File: src/rtl/sdm_pkg.sv
// Shared types and helpers for the sigma-delta interpolating upsampler.
package sdm_pkg;

   // Interpolator control states.
   typedef enum logic [1:0] {
      IDLE = 2'd0,
      HOLD = 2'd1,
      RUN  = 2'd2
   } state_e;

   // Default geometry (sample width 16, ratio 64).
   localparam int N_DEF        = 16;
   localparam int OSR_LOG2_DEF = 6;

   // Accumulator needs the sample, the fractional phase bits and one guard bit.
   function automatic int acc_width(input int n, input int osr_log2);
      return n + osr_log2 + 1;
   endfunction

   // Segment slope spans the full difference of two N-bit samples.
   function automatic int delta_width(input int n);
      return n + 1;
   endfunction

   localparam int ACCW = acc_width(N_DEF, OSR_LOG2_DEF);
   localparam int DW   = delta_width(N_DEF);

   // Increment that sticks at the all-ones value of a w-bit counter.
   function automatic logic [63:0] sat_inc(input logic [63:0] v, input int unsigned w);
      logic [63:0] max_v;
      max_v = (w >= 64) ? {64{1'b1}} : ((64'd1 << w) - 64'd1);
      return (v >= max_v) ? max_v : (v + 64'd1);
   endfunction

endpackage

File: src/rtl/sdm_interp_in_buf.sv
// One-entry input buffer with a bypass path straight from s_data.
module sdm_in_buf
   import sdm_pkg::*;
#(
   parameter int N = 16
) (
   input  logic         clk,
   input  logic         areset,
   input  logic [N-1:0] s_data,
   input  logic         s_valid,
   output logic         s_ready,
   input  logic         consume,
   output logic         avail,
   output logic [N-1:0] sample
);

   logic [N-1:0] nxt_q, nxt_d;
   logic         nxt_valid_q, nxt_valid_d;
   logic         accept;

   // Ready comes from a register so a fill can only land in an empty slot.
   assign s_ready = ~nxt_valid_q & ~areset;
   assign accept  = s_valid & s_ready;
   assign avail   = nxt_valid_q | accept;
   assign sample  = nxt_valid_q ? nxt_q : s_data;

   // Consume empties the slot; an accept not consumed in the same cycle fills it.
   always_comb begin
      nxt_d       = nxt_q;
      nxt_valid_d = nxt_valid_q;
      if (consume) begin
         nxt_valid_d = 1'b0;
      end
      if (accept && !consume) begin
         nxt_d       = s_data;
         nxt_valid_d = 1'b1;
      end
   end

   // Buffer registers; reset discards any held sample.
   always_ff @(posedge clk or posedge areset) begin
      if (areset) begin
         nxt_q       <= '0;
         nxt_valid_q <= 1'b0;
      end else begin
         nxt_q       <= nxt_d;
         nxt_valid_q <= nxt_valid_d;
      end
   end

endmodule

File: src/rtl/sdm_interp.sv
// Linear-interpolating upsampler feeding the first-order sigma-delta modulator.
module sdm_interp
   import sdm_pkg::*;
#(
   parameter int N        = 16,
   parameter int OSR_LOG2 = 6,
   parameter int CNTW     = 16
) (
   input  logic            clk,
   input  logic            areset,
   input  logic [N-1:0]    s_data,
   input  logic            s_valid,
   output logic            s_ready,
   output logic [N-1:0]    dout,
   output logic            dout_valid,
   output logic            underrun,
   output logic [CNTW-1:0] underrun_cnt
);

   localparam int ACC_W = acc_width(N, OSR_LOG2);
   localparam int D_W   = delta_width(N);

   state_e              state_q, state_d;
   logic [N-1:0]        x1_q, x1_d;
   logic [D_W-1:0]      delta_q, delta_d;
   logic [ACC_W-1:0]    acc_q, acc_d;
   logic [OSR_LOG2-1:0] ph_q, ph_d;
   logic                underrun_q, underrun_d;
   logic [CNTW-1:0]     cnt_q, cnt_d;

   logic                avail;
   logic                consume;
   logic [N-1:0]        sample;
   logic [ACC_W-1:0]    x1_start;
   logic [ACC_W-1:0]    sample_start;
   logic [D_W-1:0]      new_delta;
   logic [ACC_W-1:0]    delta_ext;

   sdm_in_buf #(.N(N)) u_in_buf (
      .clk     (clk),
      .areset  (areset),
      .s_data  (s_data),
      .s_valid (s_valid),
      .s_ready (s_ready),
      .consume (consume),
      .avail   (avail),
      .sample  (sample)
   );

   // Segment endpoints scaled to accumulator units, and the next segment slope.
   assign x1_start     = {{(OSR_LOG2 + 1){x1_q[N-1]}}, x1_q, {OSR_LOG2{1'b0}}};
   assign sample_start = {{(OSR_LOG2 + 1){sample[N-1]}}, sample, {OSR_LOG2{1'b0}}};
   assign new_delta    = {sample[N-1], sample} - {x1_q[N-1], x1_q};
   assign delta_ext    = {{OSR_LOG2{delta_q[D_W-1]}}, delta_q};

   // Floor division by R is just dropping the fractional bits; the result
   // always lies between the segment endpoints so the top guard bit is redundant.
   assign dout         = acc_q[OSR_LOG2 +: N];
   assign dout_valid   = (state_q != IDLE);
   assign underrun     = underrun_q;
   assign underrun_cnt = cnt_q;

   // Next-state and datapath update for the IDLE/HOLD/RUN interpolator.
   always_comb begin
      state_d    = state_q;
      x1_d       = x1_q;
      delta_d    = delta_q;
      acc_d      = acc_q;
      ph_d       = ph_q;
      consume    = 1'b0;
      underrun_d = 1'b0;
      cnt_d      = cnt_q;
      case (state_q)
         IDLE: begin
            if (avail) begin
               x1_d    = sample;
               acc_d   = sample_start;
               consume = 1'b1;
               state_d = HOLD;
            end
         end
         HOLD: begin
            ph_d = '0;
            if (avail) begin
               delta_d = new_delta;
               x1_d    = sample;
               consume = 1'b1;
               state_d = RUN;
            end
         end
         RUN: begin
            acc_d = acc_q + delta_ext;
            ph_d  = ph_q + 1'b1;
            if (ph_q == {OSR_LOG2{1'b1}}) begin
               // Restart from the exact segment end so no rounding error carries over.
               acc_d = x1_start;
               if (avail) begin
                  delta_d = new_delta;
                  x1_d    = sample;
                  consume = 1'b1;
               end else begin
                  state_d    = HOLD;
                  underrun_d = 1'b1;
                  cnt_d      = CNTW'(sat_inc(64'(cnt_q), CNTW));
               end
            end
         end
         default: begin
            state_d = IDLE;
         end
      endcase
   end

   // State and datapath registers.
   always_ff @(posedge clk or posedge areset) begin
      if (areset) begin
         state_q    <= IDLE;
         x1_q       <= '0;
         delta_q    <= '0;
         acc_q      <= '0;
         ph_q       <= '0;
         underrun_q <= 1'b0;
         cnt_q      <= '0;
      end else begin
         state_q    <= state_d;
         x1_q       <= x1_d;
         delta_q    <= delta_d;
         acc_q      <= acc_d;
         ph_q       <= ph_d;
         underrun_q <= underrun_d;
         cnt_q      <= cnt_d;
      end
   end

endmodule

File: config.mk
export PLATFORM = ihp-sg13g2
export DESIGN_NAME = sdm_interp
export DESIGN_NICKNAME = d
export VERILOG_FILES = /design/src/rtl/sdm_pkg.sv /design/src/rtl/sdm_interp_in_buf.sv /design/src/rtl/sdm_interp.sv
export SDC_FILE = /design/constraint.sdc
export NUM_CORES = 1
export LEC_CHECK = 0
export ABC_AREA = 1
export BUFFER_PORTS_ARGS = -buffer_cell sg13g2_buf_4
export CAP_MARGIN = 0
export CORE_ASPECT_RATIO = 0.75
export CORE_MARGIN = 18
export CORE_UTILIZATION = 35
export CTS_BUF_LIST = sg13g2_buf_16
export DETAILED_ROUTE_END_ITERATION = 8
export GPL_TIMING_DRIVEN = 0
export SLEW_MARGIN = 20
export SYNTH_ARGS = -nofsm -noshare
export SYNTH_HDL_FRONTEND = slang
export SYNTH_SLANG_ARGS = --single-unit
File: constraint.sdc
create_clock -name clk -period 4.35 [get_ports clk]
set_clock_uncertainty 0.05 [all_clocks]
set_input_delay 0.2175 -clock clk [delete_from_list [all_inputs] [get_ports clk]]
set_output_delay 0.2175 -clock clk [all_outputs]
set_load 0.1 [all_outputs]
==> impl.org, run 1 <==
** GRT
- For this run the aggregate overflow at the end of global routing stands at 0.
- Entering global routing, the biggest net connects 17 pins.
- Tot GR Track Use :: 0.0697
- The number of global-route vias before repair is ~5,700.
- Antenna violations before repair :: 0
- The first global-routing pass estimated approximately 35 mm of wire.

** Yosys
- The mapped netlist covers around 11,000 sq um.
- Counting distinct cell types in the post-synthesis netlist gives 26.
- Gate count after technology mapping :: about 800
- The most used flip-flop cell after synthesis is sg13g2_dfrbpq_1.
- Part of the Yosys area used for sequential elements :: 0.449
- Syn Nets :: between 800 and 900
- For this run, the number of Yosys warnings is 1.
- Synthesized area divided by synthesized cell count :: 13.1 sq um
- The synthesized design contains 97 register bits.

** Setup path
- Type of element launching the critical path :: flip-flop
- Across all register-to-register paths, the minimum setup slack is 1.80 ns.
- Setup Crit Path Kind :: flip-flop to flip-flop
- Arr. time, crit path :: 2.59 ns
- STA classifies the critical path endpoint as a flip-flop.
- Max Fanout on Critical Path :: 8
- For the worst setup path, the data required time is roughly 4.4 ns.

** Run
- Max-capacitance violation count :: 0

** CTS
- H-tree depth :: 4
- Number of buffers added for setup after CTS :: 0
- In this run, post-CTS hold repair placed 0 buffers.
- CTS Buffer Depth :: 2
- After clock tree synthesis, the clock-pin slew on the worst setup and hold paths is approximately 0.03 ns.
- Buffers inserted during clock tree synthesis total 17.
- For this design, the sink count on the clock tree is slightly below 100.
- In this run the clock root is driven by a sg13g2_buf_16.
- TritonCTS built the clock tree.
- Clock Latency Late Sink :: ~0.22 ns
- Gates resized during post-CTS repair numbered 0.

** Timing
- Unrepaired setup endpoints after global routing :: false
- Minimum clock period after layout :: about 2.6 ns
- The hold violation total from the final report came to 0.
- Max-fanout violation count :: 1
- Worst Setup Slack, final :: between 1.5 and 2 ns
- Setup violations remaining at the end of the flow were counted as 0.
- At the pin with the least slew margin, the transition time is 0.377 ns.
- Worst hold margin :: ~0.14 ns
- The total count of max-transition violations in the final report was 0.
- Final Cycle Share :: 0.587
- Measured against its own limit, the worst slew margin works out to 0.849.
- Based on the critical path, the design can be clocked at up to a little under 400 MHz.
- Final total negative setup slack :: 0 ns

** Floorplan
- Row generation in the floorplan step produced 39 rows.
- The floorplan step set the die height to between 150 and 200 microns.
- Core outline area :: 29,600 sq um
- Tap Count :: 0
- Starting Density :: 0.358
- Measured along the x axis, the die boundary spans 237 microns.
- The die covers between 40,000 and 50,000 sq um.
- Num ports :: 54

** Route
- Dividing the detail-routed wire length by the instance count gives about 24 microns.
- Detailed-routing iteration count for the pre-antenna-repair pass :: 4
- Detailed-routed wire length on Metal3 :: approximately 12 mm
- Summed over all layers, the routed wires come to ~23 mm.
- DRC violation total after the first TritonRoute iteration :: about 320
- Summed over all nets, wire length on Metal4 after detailed routing comes to 433 microns.
- The detailed router put a total of ~10 mm of wire on Metal2.
- Detailed-route via count :: ~5,400
- In this run the remaining antenna-violating nets after routing total 0.
- After detailed routing, the number of remaining DRC violations is 0.
- Detail-routed via count per cell :: approximately 5.7

** Final layout
- Share of final-layout standard cells stronger than drive strength 1 :: 0.120
- From synthesis to final layout, the design area changed by 18.1%.
- The repair_antennas step left the layout with diodes totalling 0.
- After the last flow step, the layout net total stands at 940.
- Summing all non-filler instances in the final layout gives an area of 12,500 sq um.

** Run status
- The checks that failed: fanout limit.
- Result of the run :: finished with violations

** Place
- Worst setup slack before clock tree synthesis :: 1.78 ns
- Input and output buffers added on the ports amount to 53.
- The wire-length estimate of the detail-placed layout is around 18 mm.
- After detailed placement, the total cell area comes to approximately 12,000 sq um.
- At the end of routability-driven placement, the weighted congestion stood at about 0.48.

** Pwr
- Post-layout power :: approximately 4.5 mW
- Leakage component of the power :: 1140 nW
- Worst IR drop on VDD :: roughly 0.0063 V
- In this run the power density over the cells is approximately 360 nW/um^2.

** Min path
- In this run the worst hold path is classified as primary input to flip-flop.
Yosys cell counts (3+ instances only):
cell type        count  area share
sg13g2_dfrbpq_1     97        0.45
sg13g2_nor2b_1       7      0.0060
sg13g2_nand2_1     158        0.11
sg13g2_nand2b_1     17       0.015
sg13g2_nor2_2        3      0.0031
sg13g2_nor2_1       83       0.057
sg13g2_xnor2_1      17       0.023
sg13g2_buf_1        36       0.025
sg13g2_o21ai_1     108       0.092
sg13g2_and2_1        5      0.0043
sg13g2_a21o_1        3      0.0036
sg13g2_nor3_1        9      0.0077
sg13g2_xor2_1       10       0.014
sg13g2_nand2_2      25       0.026
sg13g2_nand3_1      32       0.027
sg13g2_inv_1       112       0.058
sg13g2_a21oi_2       7      0.0096
sg13g2_a22oi_1       7      0.0072
sg13g2_buf_2         4      0.0034
sg13g2_a21oi_1      61       0.052
critical path, cell delays in order, from the launching register on:
cell and delay (ns):
sg13g2_dfrbpq_1 0.18, sg13g2_buf_8 0.08, sg13g2_buf_2 0.08, sg13g2_buf_1 0.14, sg13g2_buf_2 0.12, sg13g2_buf_1 0.14, sg13g2_nor2_1 0.20, sg13g2_inv_1 0.10
sg13g2_nor2_1 0.10, sg13g2_nand2_1 0.23, sg13g2_nor2_1 0.21, sg13g2_inv_1 0.09, sg13g2_nor2_1 0.14, sg13g2_nand2_1 0.12, sg13g2_inv_1 0.05, sg13g2_nand4_1 0.09
sg13g2_buf_2 0.11, sg13g2_buf_1 0.15, sg13g2_o21ai_1 0.07
path summary, 6_finish.rpt:
check                                           from                 to  cells after the start
worst max-delay path            u_in_buf.nxt_valid_q    underrun_cnt[9]                     18
min in group asynchronous                     areset    underrun_cnt[8]                      4
worst min register to register     u_in_buf.nxt_q[8]  u_in_buf.nxt_q[8]                      2
worst max register to register  u_in_buf.nxt_valid_q    underrun_cnt[9]                     18
worst min-delay path                       s_data[5]  u_in_buf.nxt_q[5]                      3
max in group asynchronous                     areset   underrun_cnt[13]                      6
per-layer routing:
metal   vias to the layer above  global-route usage  part of all wire
Metal5                        -                   0            0.0039
Metal1                     2875                   -                 -
Metal3                       65               0.136              0.53
Metal2                     2407               0.143              0.45
Metal4                        7                   0             0.019
stage by stage:
stage               cells  utilization
floorplan             809            -
global placement      862        0.384
detailed placement    902        0.394
CTS                   934        0.423
global route          934        0.423
finish                934        0.423
cells in the final DEF, fill, tap and decap left out:
master	synthesis	layout
sg13g2_nand2b_2	1	1
sg13g2_and2_1	5	5
sg13g2_xor2_1	10	10
sg13g2_buf_4	0	53
sg13g2_nand2_1	158	158
sg13g2_nor2_1	83	83
sg13g2_and3_1	1	1
sg13g2_buf_16	0	17
sg13g2_nor3_1	9	9
sg13g2_o21ai_1	108	108
sg13g2_dfrbpq_1	97	97
sg13g2_nand3_1	32	32
sg13g2_nand3b_1	2	2
sg13g2_inv_2	1	1
sg13g2_a22oi_1	7	7
sg13g2_nand2_2	25	25
sg13g2_xnor2_1	17	17
sg13g2_a21o_1	3	3
sg13g2_nor2b_1	7	7
sg13g2_a21oi_1	61	61
sg13g2_buf_2	4	4
sg13g2_buf_8	1	1
sg13g2_buf_1	36	76
sg13g2_nand2b_1	17	17
sg13g2_nand4_1	2	2
sg13g2_a21oi_2	7	7
sg13g2_nor2_2	3	3
sg13g2_inv_1	112	127
power by group:
part	internal [mW]	switching [mW]
combinational	0.616	1.20
clock	0.574	0.287
sequential	1.66	0.146
flip-flops by register name, summed over array words and instances, names as in the netlist, 2 cells and up:
register and count:
ph_q 6, u_in_buf.nxt_q 16, acc_q 22, underrun_cnt 16, delta_q 17, state_q 2
x1_q 16
area by class of cell:
class | count | area [sq um]
multi-input cells | 558 | 4900
clock buffers | 17 | 771
repair buffers | 93 | 1060
flip-flops and latches | 97 | 4750
inverters | 113 | 617
clock inverters | 15 | 81.6
plain buffers | 41 | 321
fillers | 1839 | 17100
cell families (layout without fill, tap and decap cells):
| kind of cell | count (synthesis) | after routing | share of synthesized area |
|---|---|---|---|
| xor+xnor | 27 | 27 | 0.0370 |
| flops | 97 | 97 | 0.449 |
| compound gates | 186 | 186 | 0.165 |
| buf+inv | 154 | 279 | 0.0885 |
| simple gates | 345 | 345 | 0.261 |
Note: power is estimated with default switching activity, not from simulation.
==> run 2: changes to the inputs <==
==> constraint.sdc (replaced) <==
create_clock -name clk -period 2.19 [get_ports clk]
set_clock_uncertainty 0.05 [all_clocks]
set_input_delay 0.1095 -clock clk [delete_from_list [all_inputs] [get_ports clk]]
set_output_delay 0.1095 -clock clk [all_outputs]
set_load 0.1 [all_outputs]
==> impl.org, run 2 (synthesis results as in run 1) <==
** Run status
- The run finished, with violations left.
- Violations in the final reports :: fanout limit, setup timing

** Setup path
- Maximum single-stage delay on the critical path :: 0.18 ns (-0.05 ns)
- Setup Crit Path Kind :: flip-flop to flip-flop
- The required time of the worst setup path is 2.23 ns (-2.16 ns).
- The arrival time at the worst endpoint is 2.40 ns (-0.19 ns).
- Critical Path Most Common Cell :: sg13g2_nand2_2
- Capturing element type of the critical path :: flip-flop
- The critical-path maximum fanout came to 3 (-5).
- In this design, the largest share of critical-path delay is due to simple AND/OR/NAND/NOR gates.
- The worst setup path is launched from a flip-flop.
- Sum of buffers and inverters on the critical path :: 0 (-10)
- Slowest cell on crit path :: sg13g2_dfrbpq_2

** Pwr
- Post-layout power :: 10.0 mW (+120%)
- The maximum ir drop on the vdd rail is 0.0192 V (+210%).
- The total leakage power was 1060 nW (-7.2%).
- The power density relative to cell area came to 714 nW/um^2 (+99%).

** Final layout
- Leaving out fill and tap cells, the most frequent cell in the layout is sg13g2_buf_1.
- acc_q holds more flip-flops than any other register.
- Commonest cells after routing, fill and taps aside :: 213 x sg13g2_buf_1, 148 x sg13g2_nand2_1, 126 x sg13g2_inv_1
- In the final layout, the registers with the most flip-flops are acc_q (22), delta_q (17).
- Multi-input combinational cell area :: 5020 sq um (+2.4%)
- The final core utilization is 0.475 (+0.0524).
- The final-layout fill cell count was 1,785 (-2.9%).
- The share of layout cells above drive strength 1 is 0.168 (+0.0477).
- The total area of sequential cells is 4760 sq um (+0.23%).
- Non-filler instance count after layout :: 1,110 (+19%)
- The net count of the finished layout is 1,116 (+19%).
- The count of antenna diodes in the layout is 0 (unchanged).
- The number of flip-flops under the largest register name is 22 (unchanged).
- Layout-stage area growth over the synthesis result :: 32.7%

** Run
- Max-capacitance violation count :: 0 (unchanged)

** Floorplan
- Die width :: 237 microns (unchanged)
- Num ports :: 54 (unchanged)
- The number of placement rows came to 39 (unchanged).
- The area of the die came to 44,200 sq um (unchanged).
- Tap Count :: 0 (unchanged)
- Starting Density :: 0.358 (unchanged)
- The y dimension of the die came to 187 microns (unchanged).
- Core outline area :: 29,600 sq um (unchanged)

** GRT
- The combined global-route utilization of all metal layers is 0.0810 (+0.0113).
- First-pass GRT wire length :: 41.3 mm (+17%)
- The largest net degree at the start of global routing was 17 (unchanged).
- The number of global-route vias before repair is 6,438 (+14%).
- Antenna violations before repair :: 0 (unchanged)
- The aggregate global routing overflow came to 0 (unchanged).

** CTS
- The number of buffers created by CTS is 17 (unchanged).
- Clock Latency Late Sink :: 0.22 ns (about the same)
- Clk sinks :: 97 (unchanged)
- H-tree depth :: 4 (unchanged)
- Clock tree from TritonCTS :: built
- Clock transition at the register clock pins on the worst setup and hold paths after CTS :: 0.03 ns (about the same)
- Master cell of the clock root buffer :: sg13g2_buf_16
- CTS Hold Bufs :: 0 (unchanged)
- The maximum number of buffers from clock root to sink is 2 (unchanged).

** Timing
- The hold slack is 0.0367 ns (-0.108 ns).
- Fin. max-slew vios :: 0 (unchanged)
- The top achievable clock speed is 424 MHz (+8.3%).
- Minimum clock period after layout :: 2.36 ns (-0.196 ns)
- Final Cycle Share :: 1.08 (+0.489)
- Worst Setup Slack, final :: -0.168 ns (-1.96 ns)
- Unrepaired setup endpoints after global routing :: true
- The number of max-fanout violations in the final report is 1 (unchanged).
- The transition time at the pin with the least slew margin is 0.427 ns (+0.0500 ns).
- Setup-violating endpoint count in the final report :: 12 (+12)
- Remaining max-slew budget at the tightest pin :: 0.830 (-0.0199)
- The hold violation total from the final report came to 0 (unchanged).

** Place
- Quantity of I/O buffers inserted on ports :: 53 (unchanged)
- The pre-CTS setup slack came to -0.379 ns (-2.16 ns).
- The routability congestion estimate from global placement was 0.485 (unchanged).
- The HPWL after detailed placement was 17.9 mm (unchanged).
- The post-placement cell count came to 902 (unchanged).

** Route
- Routed Antenna Nets :: 0 (unchanged)
- The total wirelength of the detailed-routed design was 26.1 mm (+16%).
- The DRC violation count after routing was 0 (unchanged).
- The final routed wire length divided by cell count is 23.5 microns (-2.5%).
- Detail-routed via count per cell :: 5.58 (-2.7%)
- Detailed-routing iteration count for the pre-antenna-repair pass :: 4 (unchanged)
- The total via count in the routed design is 6,190 (+16%).
- The DRC marker count from the first detailed-route iteration was 382 (+21%).

** Min path
- The path class of the tightest hold or removal check is primary input to flip-flop.
## run 2: changes by cell type in the layout (fill, tap and decap cells not counted), sizes merged
cell  before  now
buf      151  327
## run 2: worst reg2reg max path, stage by stage (launching register included)
cell and delay [ns]:
sg13g2_dfrbpq_2 0.18, sg13g2_nand2_2 0.05, sg13g2_o21ai_1 0.17, sg13g2_nand2_2 0.09, sg13g2_nand2_2 0.05, sg13g2_nand2_2 0.06, sg13g2_nand3_1 0.07, sg13g2_nand3_1 0.14
sg13g2_nand2_2 0.07, sg13g2_nand3_1 0.14, sg13g2_nand2_2 0.08, sg13g2_nand3_1 0.10, sg13g2_nand2_2 0.05, sg13g2_nand3_1 0.13, sg13g2_nand2_2 0.07, sg13g2_nand3_1 0.13
sg13g2_nand2_2 0.06, sg13g2_nand3_1 0.09, sg13g2_nand2_2 0.06, sg13g2_nand2_2 0.05, sg13g2_nand2_2 0.05, sg13g2_nand2_2 0.06, sg13g2_nand2_2 0.04, sg13g2_nand2_2 0.04
sg13g2_nand3_1 0.05, sg13g2_nand2_2 0.05, sg13g2_a21oi_2 0.06
## run 2: through the flow
step | cell area (sq um) | TNS (ns)
floorplan | 10600 | 0
global placement | 11400 | -62.26
detailed placement | 11700 | -7.12
CTS | 13900 | -0.0827
global route | 14100 | -3.75
finish | 14100 | -1.04
## run 2: routing by layer
layer,wire [microns],share of wire,GRT usage,up-vias
Metal1,-,-,-,3231
Metal2,12100,0.46,0.184,2749
Metal3,12400,0.48,0.141,196
Metal4,1400,0.053,0.00359,14
Metal5,212,0.0081,0,-
## run 2: report_power, final
group / internal (mW) / switching, mW
Sequential: 3.31 / 0.303
Combinational: 1.89 / 2.82
Clock: 1.14 / 0.578
Total: 6.34 / 3.70
## run 2: area by class of cell
class,instances,share of cell area
Buffer,40,0.0222
Clock buffer,17,0.0549
Clock inverter,15,0.00581
Inverter,113,0.0440
Multi-Input combinational cell,558,0.357
Sequential cell,97,0.339
Timing Repair Buffer,270,0.177
## run 2: repair_timing
| action | CTS | global route |
|---|---|---|
| resized for setup | 19 | 61 |
| pin swaps | 20 | 35 |
| setup buffers | 198 | 54 |
| gates cloned | 0 | 0 |
| endpoints found under the setup margin | 33 | 55 |
## run 2: path summary, 6_finish.rpt
check	from	end	slack, ns	cells after the start
setup / recovery	delta_q[0]	acc_q[21]	-0.17	26
hold / removal	s_data[5]	u_in_buf.nxt_q[5]	0.04	3
setup reg to reg	delta_q[0]	acc_q[21]	-0.17	26
hold reg to reg	u_in_buf.nxt_q[8]	u_in_buf.nxt_q[8]	0.24	2
max in group asynchronous	areset	underrun_cnt[13]	1.19	6
min in group asynchronous	areset	underrun_cnt[8]	0.36	4
